$ cat src/rtl/ext_burst_addrgen_if.sv
// rtl/ext_burst_addrgen_if.sv - external data bus and internal memory port bundle for ext_burst_addrgen
interface ext_burst_addrgen_if #(
    parameter int DATA_W       = 32,
    parameter int IO_ADDR_W    = 32,
    parameter int EXT_PERIOD_W = 10,
    parameter int MEM_ADDR_W   = 10
);
    // external burst bus
    logic                    databus_valid;
    logic                    databus_ready;
    logic [IO_ADDR_W-1:0]    databus_addr;
    logic [EXT_PERIOD_W-1:0] databus_len;
    logic                    databus_last;
    logic [DATA_W-1:0]       databus_rdata;
    logic [DATA_W-1:0]       databus_wdata;
    logic [DATA_W/8-1:0]     databus_wstrb;

    // internal memory port
    logic                    valid;
    logic                    we;
    logic [MEM_ADDR_W-1:0]   addr;
    logic [DATA_W-1:0]       data_out;
    logic [DATA_W-1:0]       data_in;

    modport master (
        output databus_valid, databus_addr, databus_len, databus_last,
               databus_wdata, databus_wstrb,
               valid, we, addr, data_out,
        input  databus_ready, databus_rdata, data_in
    );

    modport slave (
        input  databus_valid, databus_addr, databus_len, databus_last,
               databus_wdata, databus_wstrb,
               valid, we, addr, data_out,
        output databus_ready, databus_rdata, data_in
    );
endinterface

$ cat src/rtl/ext_burst_addrgen.sv
// rtl/ext_burst_addrgen.sv - 2D strided burst address generator between external bus and internal memory (optional EXT_ADDRGEN_STALL_CNT_EN)
module ext_burst_addrgen #(
    parameter int DATA_W       = 32,
    parameter int IO_ADDR_W    = 32,
    parameter int EXT_ADDR_W   = 10,
    parameter int EXT_PERIOD_W = 10,
    parameter int MEM_ADDR_W   = 10
) (
    input  logic                    clk,
    input  logic                    rst,
    input  logic                    run,
    input  logic                    int_cnt_en,
    output logic                    done,
    input  logic [IO_ADDR_W-1:0]    ext_addr,
    input  logic [MEM_ADDR_W-1:0]   int_addr,
    input  logic [1:0]              direction,
    input  logic [EXT_ADDR_W-1:0]   iterations,
    input  logic [EXT_PERIOD_W-1:0] period,
    input  logic [EXT_ADDR_W-1:0]   start,
    input  logic [EXT_ADDR_W-1:0]   incr,
    input  logic [EXT_ADDR_W-1:0]   shift,
`ifdef EXT_ADDRGEN_STALL_CNT_EN
    output logic [31:0]             stall_cnt,
`endif
    ext_burst_addrgen_if.master     bus
);
    localparam int BYTE_SHIFT = $clog2(DATA_W / 8);

    typedef enum logic [1:0] {
        IDLE    = 2'd0,
        EXT2INT = 2'd1,
        INT2EXT = 2'd2
    } state_t;

    state_t                  state;
    logic [IO_ADDR_W-1:0]    ext_addr_q;
    logic [MEM_ADDR_W-1:0]   int_addr_q;
    logic [EXT_ADDR_W-1:0]   iter_q;
    logic [EXT_PERIOD_W-1:0] period_q;
    logic [EXT_ADDR_W-1:0]   incr_q;
    logic [EXT_ADDR_W-1:0]   shift_q;
    logic [EXT_ADDR_W-1:0]   offset;
    logic [EXT_ADDR_W-1:0]   row;
    logic [EXT_PERIOD_W-1:0] beat;
    logic [MEM_ADDR_W-1:0]   int_cnt;

    logic cfg_ok;
    logic start_ok;
    logic active;
    logic row_end;

    assign cfg_ok   = (iterations != '0) && (period != '0) &&
                      ((direction == 2'b01) || (direction == 2'b10));
    assign start_ok = (state == IDLE) && run && cfg_ok;
    assign active   = (state != IDLE);
    assign row_end  = (beat == period_q - EXT_PERIOD_W'(1));

    // Sequencer: latches configuration on start, then walks beats/rows while the bus accepts
    always_ff @(posedge clk or negedge rst) begin
        if (!rst) begin
            state      <= IDLE;
            ext_addr_q <= '0;
            int_addr_q <= '0;
            iter_q     <= '0;
            period_q   <= '0;
            incr_q     <= '0;
            shift_q    <= '0;
            offset     <= '0;
            row        <= '0;
            beat       <= '0;
            int_cnt    <= '0;
        end else begin
            case (state)
                IDLE: begin
                    if (start_ok) begin
                        ext_addr_q <= ext_addr;
                        int_addr_q <= int_addr;
                        iter_q     <= iterations;
                        period_q   <= period;
                        incr_q     <= incr;
                        shift_q    <= shift;
                        offset     <= start;
                        row        <= '0;
                        beat       <= '0;
                        int_cnt    <= '0;
                        state      <= (direction == 2'b01) ? EXT2INT : INT2EXT;
                    end
                end
                default: begin
                    if (bus.databus_ready) begin
                        if (row_end) begin
                            offset <= offset + shift_q;
                            beat   <= '0;
                            row    <= row + EXT_ADDR_W'(1);
                            if (row == iter_q - EXT_ADDR_W'(1)) begin
                                state <= IDLE;
                            end
                        end else begin
                            offset <= offset + incr_q;
                            beat   <= beat + EXT_PERIOD_W'(1);
                        end
                        // writes to the external side only consume internal words when asked to
                        if ((state == EXT2INT) || int_cnt_en) begin
                            int_cnt <= int_cnt + MEM_ADDR_W'(1);
                        end
                    end
                end
            endcase
        end
    end

    // Output decode from the registered state and counters
    always_comb begin
        done               = (state == IDLE);
        bus.databus_valid  = active;
        bus.databus_addr   = ext_addr_q + (IO_ADDR_W'(offset) << BYTE_SHIFT);
        bus.databus_len    = period_q - EXT_PERIOD_W'(1);
        bus.databus_last   = active && row_end;
        bus.databus_wdata  = bus.data_in;
        bus.databus_wstrb  = (state == INT2EXT) ? '1 : '0;
        bus.valid          = (state == INT2EXT) || ((state == EXT2INT) && bus.databus_ready);
        bus.we             = (state == EXT2INT) && bus.databus_ready;
        bus.addr           = int_addr_q + int_cnt;
        bus.data_out       = bus.databus_rdata;
    end

`ifdef EXT_ADDRGEN_STALL_CNT_EN
    // Saturating count of cycles the bus held off an outstanding beat
    always_ff @(posedge clk or negedge rst) begin
        if (!rst) begin
            stall_cnt <= '0;
        end else if (start_ok) begin
            stall_cnt <= '0;
        end else if (active && !bus.databus_ready && (stall_cnt != '1)) begin
            stall_cnt <= stall_cnt + 32'd1;
        end
    end
`endif
endmodule

$ cat src/flat_wrapper.sv
// flat-port wrapper written by rule: the top's interface ports become plain ports
module ext_burst_addrgen_flat 
#(
    parameter int DATA_W       = 32,
    parameter int IO_ADDR_W    = 32,
    parameter int EXT_ADDR_W   = 10,
    parameter int EXT_PERIOD_W = 10,
    parameter int MEM_ADDR_W   = 10
)
  (clk, rst, run, int_cnt_en, done, ext_addr, int_addr, direction, iterations, period, start, incr, shift, bus_databus_valid, bus_databus_addr, bus_databus_len, bus_databus_last, bus_databus_wdata, bus_databus_wstrb, bus_valid, bus_we, bus_addr, bus_data_out, bus_databus_ready, bus_databus_rdata, bus_data_in);
  ext_burst_addrgen_if #(.DATA_W(DATA_W), .IO_ADDR_W(IO_ADDR_W), .EXT_PERIOD_W(EXT_PERIOD_W), .MEM_ADDR_W(MEM_ADDR_W)) bus_i ();
  input  logic clk;
  input  logic rst;
  input  logic run;
  input  logic int_cnt_en;
  output logic done;
  input  logic [IO_ADDR_W-1:0] ext_addr;
  input  logic [MEM_ADDR_W-1:0] int_addr;
  input  logic [1:0] direction;
  input  logic [EXT_ADDR_W-1:0] iterations;
  input  logic [EXT_PERIOD_W-1:0] period;
  input  logic [EXT_ADDR_W-1:0] start;
  input  logic [EXT_ADDR_W-1:0] incr;
  input  logic [EXT_ADDR_W-1:0] shift;
  output wire logic [$bits(bus_i.databus_valid)-1:0] bus_databus_valid;
  output wire logic [$bits(bus_i.databus_addr)-1:0] bus_databus_addr;
  output wire logic [$bits(bus_i.databus_len)-1:0] bus_databus_len;
  output wire logic [$bits(bus_i.databus_last)-1:0] bus_databus_last;
  output wire logic [$bits(bus_i.databus_wdata)-1:0] bus_databus_wdata;
  output wire logic [$bits(bus_i.databus_wstrb)-1:0] bus_databus_wstrb;
  output wire logic [$bits(bus_i.valid)-1:0] bus_valid;
  output wire logic [$bits(bus_i.we)-1:0] bus_we;
  output wire logic [$bits(bus_i.addr)-1:0] bus_addr;
  output wire logic [$bits(bus_i.data_out)-1:0] bus_data_out;
  input wire logic [$bits(bus_i.databus_ready)-1:0] bus_databus_ready;
  input wire logic [$bits(bus_i.databus_rdata)-1:0] bus_databus_rdata;
  input wire logic [$bits(bus_i.data_in)-1:0] bus_data_in;
  assign bus_databus_valid = bus_i.databus_valid;
  assign bus_databus_addr = bus_i.databus_addr;
  assign bus_databus_len = bus_i.databus_len;
  assign bus_databus_last = bus_i.databus_last;
  assign bus_databus_wdata = bus_i.databus_wdata;
  assign bus_databus_wstrb = bus_i.databus_wstrb;
  assign bus_valid = bus_i.valid;
  assign bus_we = bus_i.we;
  assign bus_addr = bus_i.addr;
  assign bus_data_out = bus_i.data_out;
  assign bus_i.databus_ready = bus_databus_ready;
  assign bus_i.databus_rdata = bus_databus_rdata;
  assign bus_i.data_in = bus_data_in;
  ext_burst_addrgen #(.DATA_W(DATA_W), .IO_ADDR_W(IO_ADDR_W), .EXT_ADDR_W(EXT_ADDR_W), .EXT_PERIOD_W(EXT_PERIOD_W), .MEM_ADDR_W(MEM_ADDR_W)) u_core (.clk(clk), .rst(rst), .run(run), .int_cnt_en(int_cnt_en), .done(done), .ext_addr(ext_addr), .int_addr(int_addr), .direction(direction), .iterations(iterations), .period(period), .start(start), .incr(incr), .shift(shift), .bus(bus_i));
endmodule
$ cat config.mk
export PLATFORM = asap7
export DESIGN_NAME = ext_burst_addrgen_flat
export DESIGN_NICKNAME = d
export VERILOG_FILES = /design/src/rtl/ext_burst_addrgen_if.sv /design/src/rtl/ext_burst_addrgen.sv /design/src/flat_wrapper.sv
export SDC_FILE = /design/constraint.sdc
export NUM_CORES = 1
export LEC_CHECK = 0
export ABC_AREA = 1
export BUFFER_PORTS_ARGS = -buffer_cell BUFx4_ASAP7_75t_R
export CORE_ASPECT_RATIO = 1.5
export CORE_MARGIN = 1.5
export CORE_UTILIZATION = 49
export CORNER = TC
export CTS_CLUSTER_DIAMETER = 40
export CTS_CLUSTER_SIZE = 8
export DETAILED_ROUTE_END_ITERATION = 10
export HOLD_SLACK_MARGIN = 5.0
export PLACE_DENSITY = 0.79
export SLEW_MARGIN = 20
export SYNTH_ARGS = -nofsm -noshare
export SYNTH_HDL_FRONTEND = slang
export SYNTH_SLANG_ARGS = --single-unit
$ cat constraint.sdc
# times in ps, capacitances in fF
create_clock -name clk -period 905 [get_ports clk]
set_input_delay 181 -clock clk [delete_from_list [all_inputs] [get_ports clk]]
set_output_delay 181 -clock clk [all_outputs]
set_load 0.5 [all_outputs]
==> results of run 1 <==
[where the power goes]
group          internal (uW)  switching (uW)  total (uW)
Combinational            440             397         837
Clock                    109            67.7         177
Sequential               250            85.9         336
Total                    799             550        1350
[metal layers]
metal  vias up  routed length (um)  GRT usage (%)
M1        3607                   -              -
M2        4973                 921           17.3
M3         499                1420           18.7
M4         206                 233           2.63
M5           2                 168           3.92
M6           0                   0         0.0158
M7           -                   0              0
[critical path, delay by kind of cell, from the launching register on]
| kind | cells | cell delay, ps |
|---|---|---|
| AO/OA/AOI/OAI | 3 | 74 |
| XOR/XNOR | 1 | 27 |
| adder cells (fa/ha/maj) | 3 | 91 |
| buffers and inverters | 3 | 58 |
| flip-flops | 1 | 61 |
| AND/OR/NAND/NOR | 21 | 393 |
[area by class of cell]
| type | instances | area share (%) |
|---|---|---|
| clock buffer | 25 | 2.88 |
| clock inverter | 7 | 0.357 |
| inverter | 143 | 3.93 |
| multi-input combinational | 681 | 45.2 |
| sequential | 124 | 28.8 |
| tap | 148 | 2.64 |
| tie | 124 | 3.32 |
| timing repair buffer | 200 | 12.9 |
[through the flow]
stage / cell area, um2 / setup TNS, ps / setup slack (ps)
floorplan: 140 / 0 / 7.78
detailed placement: 155 / -7.24 / -7.24
global placement: 155 / -0.192 / -0.192
global route: 163 / -537 / -113
CTS: 162 / -209 / -67.1
finish: 163 / -241 / -69.1
[cell usage after synthesis (15+ instances only)]
library cell | n | area, um2
AND3x1 | 38 | 3.32
NAND2x1 | 81 | 7.09
NAND2x2 | 15 | 2.19
XOR2x2 | 58 | 9.30
NOR2x1 | 149 | 13.0
AND2x2 | 15 | 1.31
OA21x2 | 20 | 2.04
NAND3x1 | 17 | 2.73
OAI21x1 | 45 | 5.25
AOI21x1 | 49 | 5.72
BUFx2 | 96 | 7.00
AO21x1 | 114 | 9.97
DFFASRHQNx1 | 124 | 47.0
INVx1 | 137 | 5.99
[state kept, by name, summed over array words and instances (netlist names)]
signal / cells
u_core.int_cnt: 10
u_core.beat: 10
u_core.ext_addr_q: 32
u_core.incr_q: 10
u_core.iter_q: 10
u_core.row: 10
u_core.state: 2
u_core.period_q: 10
u_core.int_addr_q: 10
u_core.offset: 10
u_core.shift_q: 10
[logic make-up after synthesis]
| group | share of synthesized area, % |
|---|---|
| and+or+nand+nor | 26.3 |
| buffers and inverters | 10.6 |
| AOI/OAI and AO/OA | 18.5 |
| DFF | 34.8 |
| xor gates and xnor gates | 8.46 |
| adders and majority gates | 1.36 |
| other | 0.0324 |
[worst max path at each step]
stage / start / end / slack [ps] / cells after the start
6_report: u_core.ext_addr_q[2] / bus_databus_addr[30] / -69 / 31
3_5_place_dp: u_core.ext_addr_q[2] / bus_databus_addr[31] / -7 / 31
4_1_cts: u_core.ext_addr_q[2] / bus_databus_addr[30] / -67 / 31
5_1_grt: u_core.ext_addr_q[2] / bus_databus_addr[30] / -113 / 31
2_1_floorplan: u_core.offset[1] / bus_databus_addr[31] / 8 / 30
3_3_place_gp: u_core.ext_addr_q[2] / bus_databus_addr[31] / -0.2 / 31
[what timing repair did]
item	CTS	global route
endpoints found under the setup margin	7	9
gates resized for setup	11	8
endpoints found under the hold margin	0	0
setup buffers	20	6
pin swaps	3	3
==> summary.txt, run 1 <==
Setup path
  – CP Max Fanout: 2
  – Most used cell, CP: NAND2x1
  – Critical path type: reg2out
  – Reg-to-Reg End: u_core.int_cnt[7]
  – Max incr delay on CP: ~60 ps
  – R2r startpoint: u_core.state[1]
  – R2R depth: 13
  – Cell type of the slowest stage on the worst timing path: DFFASRHQNx1
  – Worst Setup End Kind: output port
  – Reg2Reg Setup Slack: around 300 ps
  – Startpoint Class: flip-flop
  – CP required: between 700 and 800 ps
  – Crit path DAT: about 800 ps

Synthesis
  – YS warnings: 1
  – Number of synthesized register bits: between 100 and 150
  – Ys flop type: DFFASRHQNx1
  – Synth Instances: approximately 1100
  – Syn_area_per_cell: approximately 0.13 um2
  – Unique cell type count in the Yosys netlist: 40
  – Register area share after synthesis: between 30% and 40%
  – Async S/R FF share, synth: 100%
  – Post-Syn Area: approximately 140 um2

Outcome
  – Violated checks: setup timing
  – Status: complete, but fails checks

STA
  – Hold Vio Cnt, Final: 0
  – RSZ-0062 raised after global routing: true
  – Final WS setup: -69.1 ps
  – Worst Tran Pin Value: roughly 180 ps
  – Fmax: a little over 1000 MHz
  – Max Clock Skew: between 5 and 6 ps
  – Finish-stage setup viols: 6
  – Min cycle time layout: ~970 ps
  – Hold_ws: between 60 and 70 ps
  – Final Slew Violations: 0
  – Final Cycle Share: 108%
  – Slew HR: around 44%

Min path
  – Worst Hold Launch: u_core.offset[5]
  – Hold WC Path Type: reg2reg
  – Worst hold path depth: 1
  – Hold EP: u_core.offset[5]

Die
  – Top-level I/O count: 288
  – Die footprint: approximately 390 um2
  – Starting Density: around half
  – Core ar.: ~270 um2
  – Die W: around 17 um
  – # rows: 74
  – Die Y: 23.3 um

Clock network
  – Clock latency on the worst-skew pair: 85 ps
  – H-tree depth: 4
  – CTS tree: done
  – Clk root buf: BUFx4
  – CTS Hold Bufs: 0
  – Num CTS Buffers: 17
  – Clk buf depth: 2
  – Clock sinks: 124
  – Clock-pin slew on the worst setup and hold paths: 14 ps

Layout
  – Filler cells: around 1400
  – Layout Cells excl Fill: about 1500
  – Footprint of the multi-input gates: 73.8 um2
  – Commonest non-fill, non-tap cell in the layout: BUFx4
  – Register area: approximately 47 um2
  – Antenna diodes: 0
  – Final nets: about 1500
  – Final design utilization: ~60%
  – Commonest cells after routing, fill and taps aside: BUFx4, NOR2x1, INVx1, DFFASRHQNx1, TIEHIx1
  – Area grow syn2layout: 21.0%
  – Layout cell share with drive strength beyond 1: between 20% and 30%

GRT
  – Pin count of the biggest net entering global routing: 120
  – GRT Total Usage: between 8 and 9%
  – Total global routing overflow: 0
  – First-pass GRT wire length: about 4.4 mm
  – Vias in the first global route: a little under 9000

Power
  – Total Power: 1350 uW
  – Pwr dens: a little over 8000 mW/mm2
  – Leakage: between 0.1 and 0.15 uW
  – VDD IR-drop max: roughly 2100 uV

Job
  – Max Cap Viol: 0

Drt
  – Antenna viol nets, final: 0
  – Via density: approximately 6.4
  – Vias: 9287
  – Drt wl/cell: 1.89 um
  – DR iter-0 viols: 139
  – DRC viols: 0
  – Wirelength, routed: 2.74 mm
  – First-pass DRT Iterations: 4

Place
  – PortBufs: between 150 and 200
  – Final GP Congestion: 0.539
  – Dpl hpwl: around 2.2 mm
  – Placed cell count: around 1400
No activity file was read; power rests on OpenSTA's default activity.
==> run 2, diff against run 1 <==
RECOVER_POWER = 50   (was default)
==> run 2 against run 1 <==
Effect of this change: the run ends with slew limit, setup timing unresolved; setup slack hardly changed; via count is essentially flat; clock skew is essentially flat; sequential share of layout area grew 0.10 points; critical path type unchanged; critical endpoint unchanged; largest power group unchanged.
==> summary.txt, run 2 (synthesis results as in run 1) <==
Drt
  – Drt wl/cell: 1.89 um (unchanged)
  – Wirelength, routed: 2.74 mm (unchanged)
  – DRC viols: 0 (unchanged)
  – Via density: 6.39 (about the same)
  – DR iter-0 viols: 154 (+11%)
  – First-pass DRT Iterations: 4 (unchanged)
  – Antenna viol nets, final: 0 (unchanged)
  – Vias: 9278 (-0.097%)

Place
  – Dpl hpwl: 2.17 mm (unchanged)
  – Final GP Congestion: 0.539 (unchanged)
  – Placed Instance Area: 155 um2 (unchanged)
  – PortBufs: 159 (unchanged)
  – Placed cell count: 1394 (unchanged)

Outcome
  – Status: complete, but fails checks
  – Violated checks: slew limit, setup timing

Clock network
  – CTS tree: done
  – Clk root buf: BUFx4
  – Clock sinks: 124 (unchanged)
  – Num CTS Buffers: 17 (unchanged)
  – CTS Hold Bufs: 0 (unchanged)
  – H-tree depth: 4 (unchanged)
  – Clock latency on the worst-skew pair: 85 ps (about the same)
  – Clk buf depth: 2 (unchanged)
  – Clock-pin slew on the worst setup and hold paths: 14 ps (about the same)

Power
  – Leakage: 0.117 uW (-1.3%)
  – Pwr dens: 8280 mW/mm2 (+0.24%)
  – VDD IR-drop max: 2060 uV (about the same)

STA
  – Slew HR: -28.6% (-73 points)
  – Worst Tran Pin Value: 411 ps (+233 ps)
  – Max Clock Skew: 5.26 ps (-0.00143 ps)
  – Hold Vio Cnt, Final: 0 (unchanged)
  – Final Slew Violations: 92 (+92)
  – Finish-stage setup viols: 6 (unchanged)
  – Final WS setup: -69.2 ps (-0.0424 ps)
  – Fmax: 1030 MHz (about the same)
  – Min cycle time layout: 974 ps (+0.0424 ps)
  – RSZ-0062 raised after global routing: true
  – Final Cycle Share: 108% (about the same)

Die
  – # rows: 74 (unchanged)
  – Core ar.: 270 um2 (unchanged)
  – Top-level I/O count: 288 (unchanged)
  – Die Y: 23.3 um (unchanged)
  – Starting Density: 50.1% (unchanged)
  – Die footprint: 386 um2 (unchanged)
  – Die W: 16.6 um (unchanged)

Setup path
  – Most used cell, CP: NAND2x1
  – Worst Setup End Kind: output port
  – Crit path DAT: 793 ps (about the same)
  – Max incr delay on CP: 61 ps (about the same)
  – Startpoint Class: flip-flop
  – CP Max Fanout: 2 (unchanged)
  – CP required: 724 ps (about the same)
  – Cell type of the slowest stage on the worst timing path: DFFASRHQNx1
  – Critical path type: reg2out

GRT
  – GRT Total Usage: 8.73% (unchanged)
  – Vias in the first global route: 8889 (unchanged)
  – Pin count of the biggest net entering global routing: 120 (unchanged)
  – First-pass GRT wire length: 4.38 mm (unchanged)
  – Total global routing overflow: 0 (unchanged)

Layout
  – Max reg flops: 32 (unchanged)
  – Layout Cells excl Fill: 1452 (unchanged)
  – Commonest cells after routing, fill and taps aside: BUFx4, NOR2x1, INVx1, DFFASRHQNx1, TIEHIx1
  – Filler cells: 1402 (+0.43%)
  – Layout cell share with drive strength beyond 1: 29.3% (unchanged)
  – Commonest non-fill, non-tap cell in the layout: BUFx4
  – Area grow syn2layout: 20.6%
  – Post-route cell area: 163 um2 (-0.36%)
  – Antenna diodes: 0 (unchanged)
  – Largest register by flop count: u_core.ext_addr_q
  – Final nets: 1463 (unchanged)
  – Final design utilization: 60.3% (-0.22 points)

Min path
  – Hold WC Path Type: reg2reg

Job
  – Max Cap Viol: 0 (unchanged)
[run 2: worst max-delay path: cells and delay by family, from the launching register on]
family,cells,cell delay (ps)
buf+inv,3,58
fa+ha+maj,3,91
simple gates,21,393
xor+xnor,1,27
compound gates,3,74
flops,1,61
[run 2: routing by layer]
metal | vias to the layer above | track usage [%] | wire [um]
M4 | 206 | 2.63 | 237
M7 | - | 0 | 0
M2 | 4957 | 17.3 | 916
M1 | 3607 | - | -
M5 | 2 | 3.92 | 168
M3 | 506 | 18.7 | 1420
M6 | 0 | 0.0158 | 0
[run 2: cell type report]
class	instances	area, um2	share of cell area, %
clock buffers	25	4.71	2.89
clock inverters	7	0.583	0.358
inverters	143	6.42	3.94
multi-input cells	681	73.8	45.3
flip-flops and latches	124	47.0	28.9
well taps	148	4.32	2.65
tie cells	124	5.42	3.33
repair buffers	200	20.5	12.6
[run 2: report_power, final]
part	switching [uW]	total, uW	internal, uW
registers	85.9	336	250
clock network	67.6	177	109
logic	396	835	439
[run 2: final timing paths]
check | slack (ps) | cells past startpoint | startpoint | end
min reg2reg | 67 | 1 | u_core.offset[5] | u_core.offset[5]
max in group asynchronous | 536 | 2 | rst | u_core.ext_addr_q[1]
min | 67 | 1 | u_core.offset[5] | u_core.offset[5]
max reg2reg | 302 | 12 | u_core.state[1] | u_core.int_cnt[7]
max | -69 | 31 | u_core.ext_addr_q[2] | bus_databus_addr[30]
min in group asynchronous | 115 | 1 | rst | u_core.period_q[4]
[run 2: repair_timing]
action / in CTS / in global routing
pin swaps: 3 / 3
gates resized for setup: 11 / 8
setup buffers: 20 / 6
endpoints found under the setup margin: 7 / 9
cloned: 0 / 0
[run 2: metrics by stage]
step           power, uW  setup WS (ps)  hold slack (ps)  setup TNS, ps
6_report            1350          -69.2             67.2           -242
5_1_grt             1410           -113             69.1           -537
4_1_cts             1350          -67.1             67.6           -209
3_5_place_dp        1160          -7.24             67.9          -7.24
3_3_place_gp        1150         -0.192             66.5         -0.192
2_1_floorplan        968           7.78             64.9              0
